--- config.mk ---
export PLATFORM = asap7
export DESIGN_NAME = memory_stage
export DESIGN_NICKNAME = d
export VERILOG_FILES = /design/src/rtl/memory_stage.sv
export SDC_FILE = /design/constraint.sdc
export NUM_CORES = 1
export LEC_CHECK = 0
export BUFFER_PORTS_ARGS = -buffer_cell BUFx4_ASAP7_75t_R
export CAP_MARGIN = 30
export CORE_ASPECT_RATIO = 1.75
export CORE_UTILIZATION = 35
export CORNER = BC
export CTS_CLUSTER_SIZE = 12
export DETAILED_ROUTE_END_ITERATION = 8
export GPL_ROUTABILITY_DRIVEN = 0
export GPL_TIMING_DRIVEN = 0
export SYNTH_ARGS = -nofsm -noshare
export SYNTH_HDL_FRONTEND = slang
export SYNTH_SLANG_ARGS = --single-unit
--- constraint.sdc ---
# times in ps, capacitances in fF
create_clock -name clk -period 240 [get_ports clk]
set_input_delay 60 -clock clk [delete_from_list [all_inputs] [get_ports clk]]
set_output_delay 60 -clock clk [all_outputs]
set_load 2 [all_outputs]
--- src/rtl/memory_stage.sv ---
// MEM stage: EX/MEM register, data-memory handshake, load/store lane logic,
// and the MEM/WB register feeding writeback.
module memory_stage #(
  parameter int ADDR_W = 32,
  parameter int DATA_W = 32
) (
  input  logic              clk,
  input  logic              rst_n,
  input  logic              RegWriteE,
  input  logic [1:0]        ResultSrcE,
  input  logic              MemWriteE,
  input  logic [2:0]        funct3E,
  input  logic [31:0]       ALUResultE,
  input  logic [DATA_W-1:0] WriteDataE,
  input  logic [4:0]        RdE,
  input  logic [31:0]       PCPlus4E,
  input  logic              FlushM,
  output logic              dmem_req,
  output logic              dmem_we,
  output logic [ADDR_W-1:0] dmem_addr,
  output logic [DATA_W-1:0] dmem_wdata,
  output logic [3:0]        dmem_be,
  input  logic              dmem_gnt,
  input  logic              dmem_rvalid,
  input  logic [DATA_W-1:0] dmem_rdata,
  output logic              StallM,
  output logic              RegWriteW,
  output logic [1:0]        ResultSrcW,
  output logic [31:0]       ALUResultW,
  output logic [DATA_W-1:0] ReadDataW,
  output logic [4:0]        RdW,
  output logic [31:0]       PCPlus4W,
  output logic              MisalignW
);

  typedef enum logic {S_IDLE, S_WAIT} state_t;

  state_t            state;
  logic              rw_m;
  logic [1:0]        rs_m;
  logic              mw_m;
  logic [2:0]        f3_m;
  logic [31:0]       alu_m;
  logic [DATA_W-1:0] wd_m;
  logic [4:0]        rd_m;
  logic [31:0]       pc4_m;

  logic              is_store;
  logic              is_load;
  logic              misalign;
  logic [3:0]        be;
  logic [DATA_W-1:0] wdata;
  logic [7:0]        lane_b;
  logic [15:0]       lane_h;
  logic [DATA_W-1:0] load_data;

  assign is_store = mw_m;
  assign is_load  = (rs_m == 2'b01) & ~mw_m;
  assign misalign = (is_store | is_load) &
                    (((f3_m[1:0] == 2'b01) & alu_m[0]) |
                     ((f3_m[1:0] == 2'b10) & (|alu_m[1:0])));

  always_comb begin
    dmem_req = 1'b0;
    StallM   = 1'b0;
    unique case (state)
      S_IDLE: begin
        dmem_req = (is_store | is_load) & ~misalign;
        StallM   = dmem_req & ~(dmem_gnt & is_store);
      end
      S_WAIT: StallM = ~dmem_rvalid;
      default: ;
    endcase
  end

  always_comb begin
    be    = 4'b1111;
    wdata = wd_m;
    unique case (1'b1)
      f3_m[1:0] == 2'b00: begin
        be    = 4'b0001 << alu_m[1:0];
        wdata = {4{wd_m[7:0]}};
      end
      f3_m[1:0] == 2'b01: begin
        be    = 4'b0011 << alu_m[1:0];
        wdata = {2{wd_m[15:0]}};
      end
      default: ;
    endcase
  end

  assign dmem_we    = dmem_req & is_store;
  assign dmem_be    = dmem_we ? be : 4'b0000;
  assign dmem_wdata = wdata;
  assign dmem_addr  = {alu_m[ADDR_W-1:2], 2'b00};

  assign lane_b = dmem_rdata[{alu_m[1:0], 3'b000} +: 8];
  assign lane_h = dmem_rdata[{alu_m[1], 4'b0000} +: 16];

  always_comb begin
    load_data = dmem_rdata;
    unique case (1'b1)
      f3_m == 3'b000: load_data = {{24{lane_b[7]}}, lane_b};
      f3_m == 3'b100: load_data = {24'h0, lane_b};
      f3_m == 3'b001: load_data = {{16{lane_h[15]}}, lane_h};
      f3_m == 3'b101: load_data = {16'h0, lane_h};
      default: ;
    endcase
  end

  always_ff @(posedge clk) begin
    if (!rst_n) begin
      state      <= S_IDLE;
      rw_m       <= 1'b0;
      rs_m       <= 2'b00;
      mw_m       <= 1'b0;
      f3_m       <= 3'b000;
      alu_m      <= '0;
      wd_m       <= '0;
      rd_m       <= '0;
      pc4_m      <= '0;
      RegWriteW  <= 1'b0;
      ResultSrcW <= 2'b00;
      ALUResultW <= '0;
      ReadDataW  <= '0;
      RdW        <= '0;
      PCPlus4W   <= '0;
      MisalignW  <= 1'b0;
    end else begin
      if (!StallM) begin
        rw_m  <= RegWriteE & ~FlushM;
        rs_m  <= FlushM ? 2'b00 : ResultSrcE;
        mw_m  <= MemWriteE & ~FlushM;
        f3_m  <= funct3E;
        alu_m <= ALUResultE;
        wd_m  <= WriteDataE;
        rd_m  <= RdE;
        pc4_m <= PCPlus4E;
      end
      unique case (state)
        S_IDLE: if (dmem_req && dmem_gnt && is_load) state <= S_WAIT;
        S_WAIT: if (dmem_rvalid) state <= S_IDLE;
        default: state <= S_IDLE;
      endcase
      // stalled cycles hand writeback a bubble
      if (StallM) begin
        RegWriteW  <= 1'b0;
        ResultSrcW <= 2'b00;
        ALUResultW <= '0;
        ReadDataW  <= '0;
        RdW        <= '0;
        PCPlus4W   <= '0;
        MisalignW  <= 1'b0;
      end else begin
        RegWriteW  <= rw_m & ~misalign;
        ResultSrcW <= rs_m;
        ALUResultW <= alu_m;
        ReadDataW  <= (is_load & ~misalign) ? load_data : '0;
        RdW        <= rd_m;
        PCPlus4W   <= pc4_m;
        MisalignW  <= misalign;
      end
    end
  end

endmodule

==> results of run 1 <==
[cell usage after synthesis, drive strengths merged (3+ instances only)]
cell type,n,share of area
AND2,40,0.027
AND3,81,0.054
AND4,5,0.0039
AO21,33,0.022
AO22,8,0.0081
AO222,5,0.0067
AO32,3,0.0027
BUF,125,0.074
DFFHQN,214,0.48
INV,218,0.074
NAND2,28,0.019
NOR2,7,0.0052
OA21,47,0.037
OA211,117,0.10
OR3,107,0.072
[metal layers]
metal / part of all wire / GRT usage
M5: 0.064 / 0.0400
M7: 0 / 0
M3: 0.46 / 0.185
M4: 0.11 / 0.0412
M6: 0 / 0
M2: 0.37 / 0.197
[stage by stage]
step | hold slack, ps | cells
2_1_floorplan | 39.2 | 1048
3_3_place_gp | 40.0 | 1554
3_5_place_dp | 40.2 | 1554
4_1_cts | 19.2 | 1610
5_1_grt | 18.7 | 1609
6_report | 22.1 | 1609
[how the worst min path moves through the flow]
stage / start / end / slack (ps) / depth (start not counted)
3_5_place_dp: rd_m[0]$_SDFFE_PN0N_ / RdW[0]$_SDFF_PP0_ / 40 / 2
5_1_grt: ResultSrcE[0] / rs_m[0]$_SDFFE_PN0N_ / 19 / 3
2_1_floorplan: rw_m$_SDFFE_PN0N_ / RegWriteW$_SDFF_PP0_ / 39 / 2
4_1_cts: ResultSrcE[0] / rs_m[0]$_SDFFE_PN0N_ / 19 / 3
6_report: ResultSrcE[0] / rs_m[0]$_SDFFE_PN0N_ / 22 / 3
3_3_place_gp: rw_m$_SDFFE_PN0N_ / RegWriteW$_SDFF_PP0_ / 40 / 2
[repair_timing]
action,4_1_cts,5_1_grt
setup endpoints to repair,31,31
hold buffers,0,0
pin swaps,21,4
gates resized for setup,102,7
setup buffers,28,1
endpoints found under the hold margin,0,0
gates cloned,7,0
[registers in the layout, indices dropped and copies added, names as in the netlist]
register,count
RegWriteW,1
wd_m,32
alu_m,32
f3_m,3
rs_m,2
MisalignW,1
pc4_m,32
ALUResultW,32
ResultSrcW,2
PCPlus4W,32
ReadDataW,32
rw_m,1
state,1
rd_m,5
RdW,5
is_store,1
[worst register-to-register path, stage delays in order, from the launching register on]
cell and delay [ps]:
DFFHQNx1 41, BUFx6f 18, INVx6 7, OR3x1 23
AND4x1 17, BUFx6f 14, BUFx3 21, BUFx6f 22
BUFx6f 17, OR3x1 23, OA211x2 25
[cell families (layout without fill, tap and decap cells)]
kind of cell | after synthesis | count (layout)
compound gates | 217 | 217
buf+inv | 343 | 716
flops | 214 | 214
other cells | 1 | 2
simple gates | 272 | 272
[layout by cell type, fill, tap and decap left out, drive strengths merged]
cell and count:
BUF 497, INV 219, DFFHQN 214, OA211 117, OR3 107, AND3 81
OA21 47, AND2 40, AO21 33, NAND2 28, AO22 8, NOR2 7
AND4 5, AO222 5, AO32 3, AOI21 2, TIELO 2, OR2 2
NAND3 1, AO31 1, OA31 1, OR4 1
[cell type report]
class                   instances  area share
clock inverters                 1    0.000805
multi-input cells             489       0.271
plain buffers                 122      0.0585
repair buffers                353       0.206
flip-flops and latches        214       0.345
inverters                     218      0.0535
clock buffers                  22      0.0354
tie cells                       2    0.000483
well taps                     188      0.0303
[power by group]
part	internal [mW]	switching, mW	leakage [nW]
clock	0.755	0.520	6.55
combinational	0.527	0.381	84.3
sequential	1.47	0.0361	34.6
total	2.76	0.937	125
==> impl_metrics.csv, run 1 <==
group,metric,value,unit
critical_path,cp.depth,7,
detailed_routing,vias,10213,
synthesis,yosys_warnings,1,
critical_path,critPathLaunch,"f3_m[0]$_SDFFE_PN0N_",
synthesis,synthXorXnorAreaFrac,0,
grt,grt-ovfl-total,0,
floorplanning,fp.dieW,16.6,microns
sta,setup_ws,-46.1,ps
detailed_routing,first_pass_iters,4,
critical_path,slowest_delay,38,ps
placement,place_ws,-53.6,ps
sta,fin_setup_tns,-1117,ps
sta,drv_slew,0,
cells_and_area,stdcell_area,181,sq um
detailed_routing,viasPerCell,6.35,
critical_path,rr_worst_depth,10,
sta,hold_viol,0,
critical_path,crit_path_end,"dmem_be[0]",
status,status,"finished, violations left",
critical_path,worstPathArrival,226,ps
critical_path,crit_chain,"BUFx6f > INVx3 > AND3x1 > OR3x1 > OR2x6 > AOI21x1 > BUFx4f",
critical_path,rr_startpoint,"f3_m[1]$_SDFFE_PN0N_",
detailed_routing,post-route-drc-count,0,
cells_and_area,nFillCells,1880,
critical_path,cp-start-kind,"flip-flop",
cts,cts_buffers,21,
floorplanning,rows,94,
synthesis,synth-seq-area-share,0.480,
synthesis,synth_comb_area_leader,"compound AO/OA/AOI/OAI gates",
cells_and_area,fin_nets,1566,
power,power.total,3.69,mW
cts,cts_tree,"done",
cells_and_area,post-route-util,0.491,
cells_and_area,drive_above_1_share,0.511,
cells_and_area,multiInputGateArea,49.0,sq um
synthesis,syn-cell-area,130,sq um
critical_path,r2r_end,"alu_m[25]$_SDFFE_PN0N_",
sta,fin_crit,286,ps
grt,grt_pass1_wl,5420,microns
grt,grt_pass1_vias,9722,
cells_and_area,register_area,62.4,sq um
synthesis,async_reset_ff_frac,0,
detailed_routing,antenna_left,0,
detailed_routing,first_iter_violations,203,
synthesis,syn_inst,1047,
floorplanning,die_area,456,sq um
synthesis,synth-adder-area-share,0,
run,max_cap_viol_count,0,
cts,cts_buffer_depth,3,
cts,root_buffer,"BUFx8",
cts,htree_levels,1,
synthesis,ys_seq_elements,214,
sta,rsz0062_at_grt,"yes",
critical_path,path_delay_family,"simple AND/OR/NAND/NOR gates",
placement,hpwl,2870,microns
synthesis,avgSynthCellArea,0.124,sq um
synthesis,yosysUniqueCellTypes,28,
floorplanning,io_pins,321,
critical_path,crit_required,180,ps
sta,worstMarginPinSlew,44.3,ps
cts,clk_latency,67,ps
critical_path,crit_buf_inv,3,
detailed_routing,drt-wirelength-per-cell,2.28,microns
sta,setup_violations,31,
critical_path,crit_fanout,7,
sta,slew_headroom,0.861,
cells_and_area,num_antenna_cells,0,
grt,grt_use_total,0.0943,
detailed_routing,routed_wl,3660,microns
detailed_routing,m3_length,1670,microns
critical_path,path_class,"reg -> out",
sta,min_period_over_period,1.19,
power,peakVddDrop,0.00688,V
status,violations,"negative setup slack",
sta,fmax,3.49,GHz
detailed_routing,routed-wl-m4,407,microns
critical_path,r2r_slack,7,ps
power,power.leakage,125,nW
synthesis,synth-simple-area-share,0.185,
sta,finClkSkew,6.80,ps
cts,clk_pin_slew_worst_paths,9,ps
synthesis,synth_compound_area_frac,0.187,
placement,dpl_cell_area,168,sq um
cts,clkSinkCount,214,
power,powerDensity,20400,nW/um^2
critical_path,cp_slowest_cell,"DFFHQNx1",
detailed_routing,wl_m2,1350,microns
placement,io_buffers,318,
min_path,min_path_type,"in -> reg",
floorplanning,core_area,369,sq um
synthesis,synth_ff_type,"DFFHQNx1",
cells_and_area,areaGrowthSynthToFinish,39.3,%
critical_path,critPathCaptureType,"output port",
grt,grt_max_degree,13,
floorplanning,die_y,27.5,microns
floorplanning,initial_core_util,0.353,
Power figures use the tool's default switching activity.
==> run 2: changes to the inputs <==
- PLACE_DENSITY: not set -> 0.64
==> run 2 against run 1 <==
The flow still finishes with violations (negative setup slack). Sequential power about the same. First-iteration DRC count increased by 27%. Count of clock-buffer cells in the layout unchanged. Die area unchanged. Wire length increased by 1.0%. Clock power about the same. Critical endpoint is now dmem_wdata[28].
==> impl_metrics.csv, run 2 (synthesized netlist as in run 1, its figures left out) <==
group,metric,value,unit
status,status,"finished, violations left",
status,violations,"negative setup slack",
sta,rsz0062_at_grt,"yes",
cts,cts_tree,"done",
grt,grt-ovfl-total,0,
detailed_routing,first_iter_violations,257,
sta,fmax,3.37,GHz
critical_path,worstPathArrival,237,ps
power,power.total,3.70,mW
critical_path,critPathCaptureType,"output port",
sta,fin_crit,297,ps
detailed_routing,wl_m2,1340,microns
detailed_routing,post-route-drc-count,0,
floorplanning,die_area,456,sq um
floorplanning,rows,94,
grt,grt_use_total,0.0947,
placement,hpwl,2870,microns
sta,fin_setup_tns,-1408,ps
sta,finClkSkew,6.55,ps
cts,htree_levels,1,
placement,io_buffers,318,
cts,clkSinkCount,214,
cells_and_area,final_cell_mix,"BUFx4, DFFHQNx1, INVx1",
cells_and_area,fin_nets,1559,
detailed_routing,m3_length,1710,microns
detailed_routing,vias,10097,
detailed_routing,antenna_left,0,
floorplanning,core_area,369,sq um
detailed_routing,viasPerCell,6.30,
cts,cts_buffer_depth,3,
floorplanning,fp.dieW,16.6,microns
cts,clk_pin_slew_worst_paths,10,ps
critical_path,path_class,"reg -> out",
cells_and_area,register_area,62.4,sq um
critical_path,crit_fanout,4,
run,max_cap_viol_count,0,
sta,setup_violations,31,
grt,grt_pass1_vias,9628,
detailed_routing,first_pass_iters,4,
floorplanning,die_y,27.5,microns
floorplanning,io_pins,321,
detailed_routing,drt-wirelength-per-cell,2.31,microns
sta,min_period_over_period,1.24,
cells_and_area,multiInputGateArea,49.6,sq um
cells_and_area,drive_above_1_share,0.515,
sta,drv_slew,0,
critical_path,crit_required,180,ps
cells_and_area,final_common_cell,"BUFx4",
cells_and_area,post-route-util,0.492,
power,powerDensity,20400,nW/um^2
grt,grt_pass1_wl,5440,microns
cts,cts_buffers,21,
sta,worstMarginPinSlew,45.0,ps
detailed_routing,routed_wl,3700,microns
grt,grt_max_degree,19,
cts,root_buffer,"BUFx8",
power,power.leakage,126,nW
power,peakVddDrop,0.00718,V
cells_and_area,nFillCells,1884,
sta,slew_headroom,0.859,
detailed_routing,routed-wl-m4,409,microns
min_path,min_path_type,"in -> reg",
cts,clk_latency,68,ps
floorplanning,initial_core_util,0.353,
critical_path,cp-start-kind,"flip-flop",
sta,hold_viol,0,
cells_and_area,areaGrowthSynthToFinish,39.5,%
cells_and_area,num_antenna_cells,0,
sta,setup_ws,-57.0,ps
==> run 2: cell count changes in the layout (fill, tap and decap cells not counted), sizes merged <==
cell | before | now
BUF | 497 | 490
==> run 2: metrics by stage <==
step | area [sq um] | setup WS, ps | cells | hold slack [ps]
after CTS | 178 | -57.5 | 1594 | 20.1
after floorplan | 130 | 4.63 | 1048 | 39.2
final | 181 | -57.0 | 1602 | 22.5
after global placement | 168 | -59.9 | 1554 | 39.6
after global routing | 181 | -64.9 | 1602 | 17.7
after detailed placement | 168 | -59.9 | 1554 | 40.1
==> run 2: timing repair <==
| item | 4_1_cts | 5_1_grt |
|---|---|---|
| pin swaps | 10 | 13 |
| cloned | 3 | 3 |
| setup endpoints to repair | 31 | 31 |
| gates resized for setup | 55 | 72 |
| hold buffers | 0 | 0 |
| setup buffers | 16 | 7 |
==> run 2: cell type report <==
| type | instances | share of cell area |
|---|---|---|
| tie cells | 2 | 0.000482 |
| clock inverters | 1 | 0.000804 |
| flip-flops and latches | 214 | 0.344 |
| well taps | 188 | 0.0302 |
| multi-input cells | 489 | 0.273 |
| inverters | 218 | 0.0535 |
| plain buffers | 123 | 0.0595 |
| clock buffers | 22 | 0.0354 |
| repair buffers | 345 | 0.203 |
==> run 2: final timing paths <==
path / from / endpoint / slack, ps / cells past startpoint
worst max-delay path: f3_m[1]$_SDFFE_PN0N_ / dmem_wdata[28] / -57 / 8
worst min-delay path: ResultSrcE[1] / rs_m[1]$_SDFFE_PN0N_ / 23 / 3
worst max register to register: f3_m[1]$_SDFFE_PN0N_ / ReadDataW[13]$_SDFF_PP0_ / 10 / 10
worst min register to register: pc4_m[23]$_SDFFE_PN0N_ / PCPlus4W[23]$_SDFF_PP0_ / 35 / 2
==> run 2: layer usage <==
| layer | vias to the layer above | part of all wire | track usage |
|---|---|---|---|
| M7 | - | 0 | 0 |
| M6 | 4 | 0 | 0 |
| M5 | 4 | 0.065 | 0.0412 |
| M4 | 184 | 0.11 | 0.0441 |
| M3 | 613 | 0.46 | 0.185 |
| M2 | 5199 | 0.36 | 0.195 |
| M1 | 4093 | - | - |
==> run 2: power by group <==
part	internal [mW]	switching, mW
logic	0.531	0.387
clock network	0.755	0.520
registers	1.47	0.0385
total	2.76	0.945
==> run 2: critical path, stage by stage, from the launching register on <==
cell and delay [ps]:
DFFHQNx1 37, BUFx6f 17, BUFx6f 13, BUFx6f 13
BUFx12f 13, BUFx12f 12, OA211x2 25, AO21x1 20
BUFx4f 16
==> run 3: changes to the inputs <==
- CELL_PAD_IN_SITES_DETAIL_PLACEMENT: not set -> 0
- CELL_PAD_IN_SITES_GLOBAL_PLACEMENT: not set -> 1
- PLACE_DENSITY: 0.64 -> 0.79
==> run 3 against run 2 <==
The run still ends with negative setup slack unresolved. Critical path type unchanged. Worst setup slack improved by 8.0 ps. Die area did not move. Via count barely moved. Largest power group unchanged.
==> impl_metrics.csv, run 3 (synthesized netlist as in run 1, its figures left out) <==
group,metric,value,unit
status,status,"finished, violations left",
status,violations,"negative setup slack",
critical_path,rr_worst_depth,10,
floorplanning,rows,94,
sta,setup_violations,31,
sta,rsz0062_at_grt,"yes",
sta,hold_slack,23.7,ps
power,switchingPower,0.933,mW
sta,finClkSkew,5.86,ps
sta,hold_viol,0,
cells_and_area,fin_nets,1558,
critical_path,rr_startpoint,"f3_m[1]$_SDFFE_PN0N_",
cells_and_area,post-route-util,0.488,
cells_and_area,final_common_cell,"BUFx4",
floorplanning,initial_core_util,0.353,
grt,grt_max_degree,13,
floorplanning,fp.dieW,16.6,microns
detailed_routing,antenna_left,0,
cts,htree_levels,1,
cts,clk_pin_slew_worst_paths,9,ps
power,power.leakage,124,nW
detailed_routing,viasPerCell,6.31,
critical_path,critPathCaptureType,"output port",
cts,clk_latency,67,ps
min_path,hp-start,"RegWriteE",
cells_and_area,final_cell_mix,"BUFx4, DFFHQNx1, INVx1",
critical_path,r2r_slack,7,ps
cells_and_area,num_antenna_cells,0,
grt,grt_pass1_wl,5360,microns
critical_path,crit_fanout,8,
floorplanning,io_pins,321,
min_path,whs_path_depth,3,
cts,cts_tree,"done",
cts,root_buffer,"BUFx8",
floorplanning,die_y,27.5,microns
floorplanning,die_area,456,sq um
sta,fin_crit,289,ps
critical_path,cp-start-kind,"flip-flop",
detailed_routing,first_pass_iters,3,
sta,slew_headroom,0.865,
placement,hpwl,2870,microns
detailed_routing,wl_m2,1310,microns
sta,drv_slew,0,
power,swShare,0.253,
power,power_frac_comb,0.244,
power,intPower,2.75,mW
detailed_routing,drt-wirelength-per-cell,2.26,microns
sta,worstMarginPinSlew,43.2,ps
detailed_routing,post-route-drc-count,0,
cts,cts_buffer_depth,3,
critical_path,path_class,"reg -> out",
power,powerDensity,20500,nW/um^2
cells_and_area,areaGrowthSynthToFinish,38.3,%
detailed_routing,m3_length,1680,microns
placement,io_buffers,318,
min_path,min_path_type,"in -> reg",
cells_and_area,drive_above_1_share,0.510,
detailed_routing,vias,10098,
run,max_cap_viol_count,0,
critical_path,worstPathArrival,229,ps
power,p_seq_frac,0.410,
floorplanning,core_area,369,sq um
detailed_routing,first_iter_violations,284,
sta,fmax,3.46,GHz
detailed_routing,routed-wl-m4,428,microns
power,power.total,3.68,mW
sta,min_period_over_period,1.20,
grt,grt_pass1_vias,9721,
detailed_routing,routed_wl,3620,microns
power,peakVddDrop,0.00655,V
sta,setup_ws,-49.0,ps
cts,cts_buffers,21,
grt,grt_use_total,0.0935,
power,clockPowerShare,0.346,
critical_path,crit_required,180,ps
min_path,holdPathEnd,"rw_m$_SDFFE_PN0N_",
cts,clkSinkCount,214,
critical_path,r2r_end,"f3_m[0]$_SDFFE_PN0N_",
grt,grt-ovfl-total,0,
-- run 3: cell count changes in the layout (fill, tap and decap cells not counted), moves of 2 or more --
cell     before  now
BUFx12f       8    4
NAND2x2      17   10
BUFx4       288  297
NAND2x1      11   18
INVx2         1    3
BUFx4f       19   15
BUFx2       104  106
INVx3         3    1
BUFx3        16   13
-- run 3: final cells by class --
class	count	area, sq um
Buffer	125	10.9
Clock buffer	22	6.42
Fill cell	1930	189
Inverter	218	9.65
Multi-Input combinational cell	489	49.0
Clock inverter	1	0.146
Tap cell	188	5.48
Timing Repair Buffer	342	35.8
Tie cell	2	0.0875
Sequential cell	214	62.4
-- run 3: worst max-delay path by stage --
stage                  end  slack, ps                   from
CTS                 StallM        -54  alu_m[1]$_SDFFE_PN0N_
global route        StallM        -59  alu_m[1]$_SDFFE_PN0N_
floorplan           StallM          5               dmem_gnt
global placement    StallM        -52               dmem_gnt
detailed placement  StallM        -54               dmem_gnt
finish              StallM        -49   f3_m[1]$_SDFFE_PN0N_
-- run 3: power groups by stage --
stage | logic, mW | clock network, mW | registers [mW]
after floorplan | 0.526 | 0 | 1.54
after global placement | 0.826 | 0 | 1.54
after detailed placement | 0.829 | 0 | 1.54
after CTS | 0.883 | 1.29 | 1.51
after global routing | 0.932 | 1.33 | 1.51
final | 0.897 | 1.27 | 1.51
-- run 3: critical path, stage by stage, from the launching register on --
cell and delay (ps):
DFFHQNx1 37, BUFx6f 17, INVx4 10, OR3x1 17
AND4x1 25, BUFx6f 14, NOR2x2 7, BUFx6f 16
INVx3 5, BUFx6f 11
-- run 3: per-layer routing --
metal | share of wire | track usage | up-vias
M1 | - | - | 4090
M4 | 0.12 | 0.0492 | 180
M2 | 0.36 | 0.188 | 5209
M3 | 0.46 | 0.186 | 615
M7 | 0 | 0 | -
M5 | 0.056 | 0.0358 | 2
M6 | 0 | 0 | 2
-- run 3: what timing repair did --
item / 4_1_cts / 5_1_grt
setup endpoints to repair: 31 / 31
hold buffers: 0 / 0
gates cloned: 3 / 0
setup buffers: 19 / 3
resized for setup: 57 / 30
pin swaps: 17 / 16
-- run 3: per-stage QoR --
| stage | std cells | setup WS (ps) | area [sq um] | setup TNS [ps] |
|---|---|---|---|---|
| after floorplan | 1048 | 4.63 | 130 | 0 |
| after global placement | 1554 | -51.8 | 168 | -149 |
| after detailed placement | 1554 | -54.0 | 168 | -209 |
| after CTS | 1599 | -54.4 | 179 | -1225 |
| after global routing | 1601 | -59.2 | 180 | -1491 |
| final | 1601 | -49.0 | 180 | -1243 |
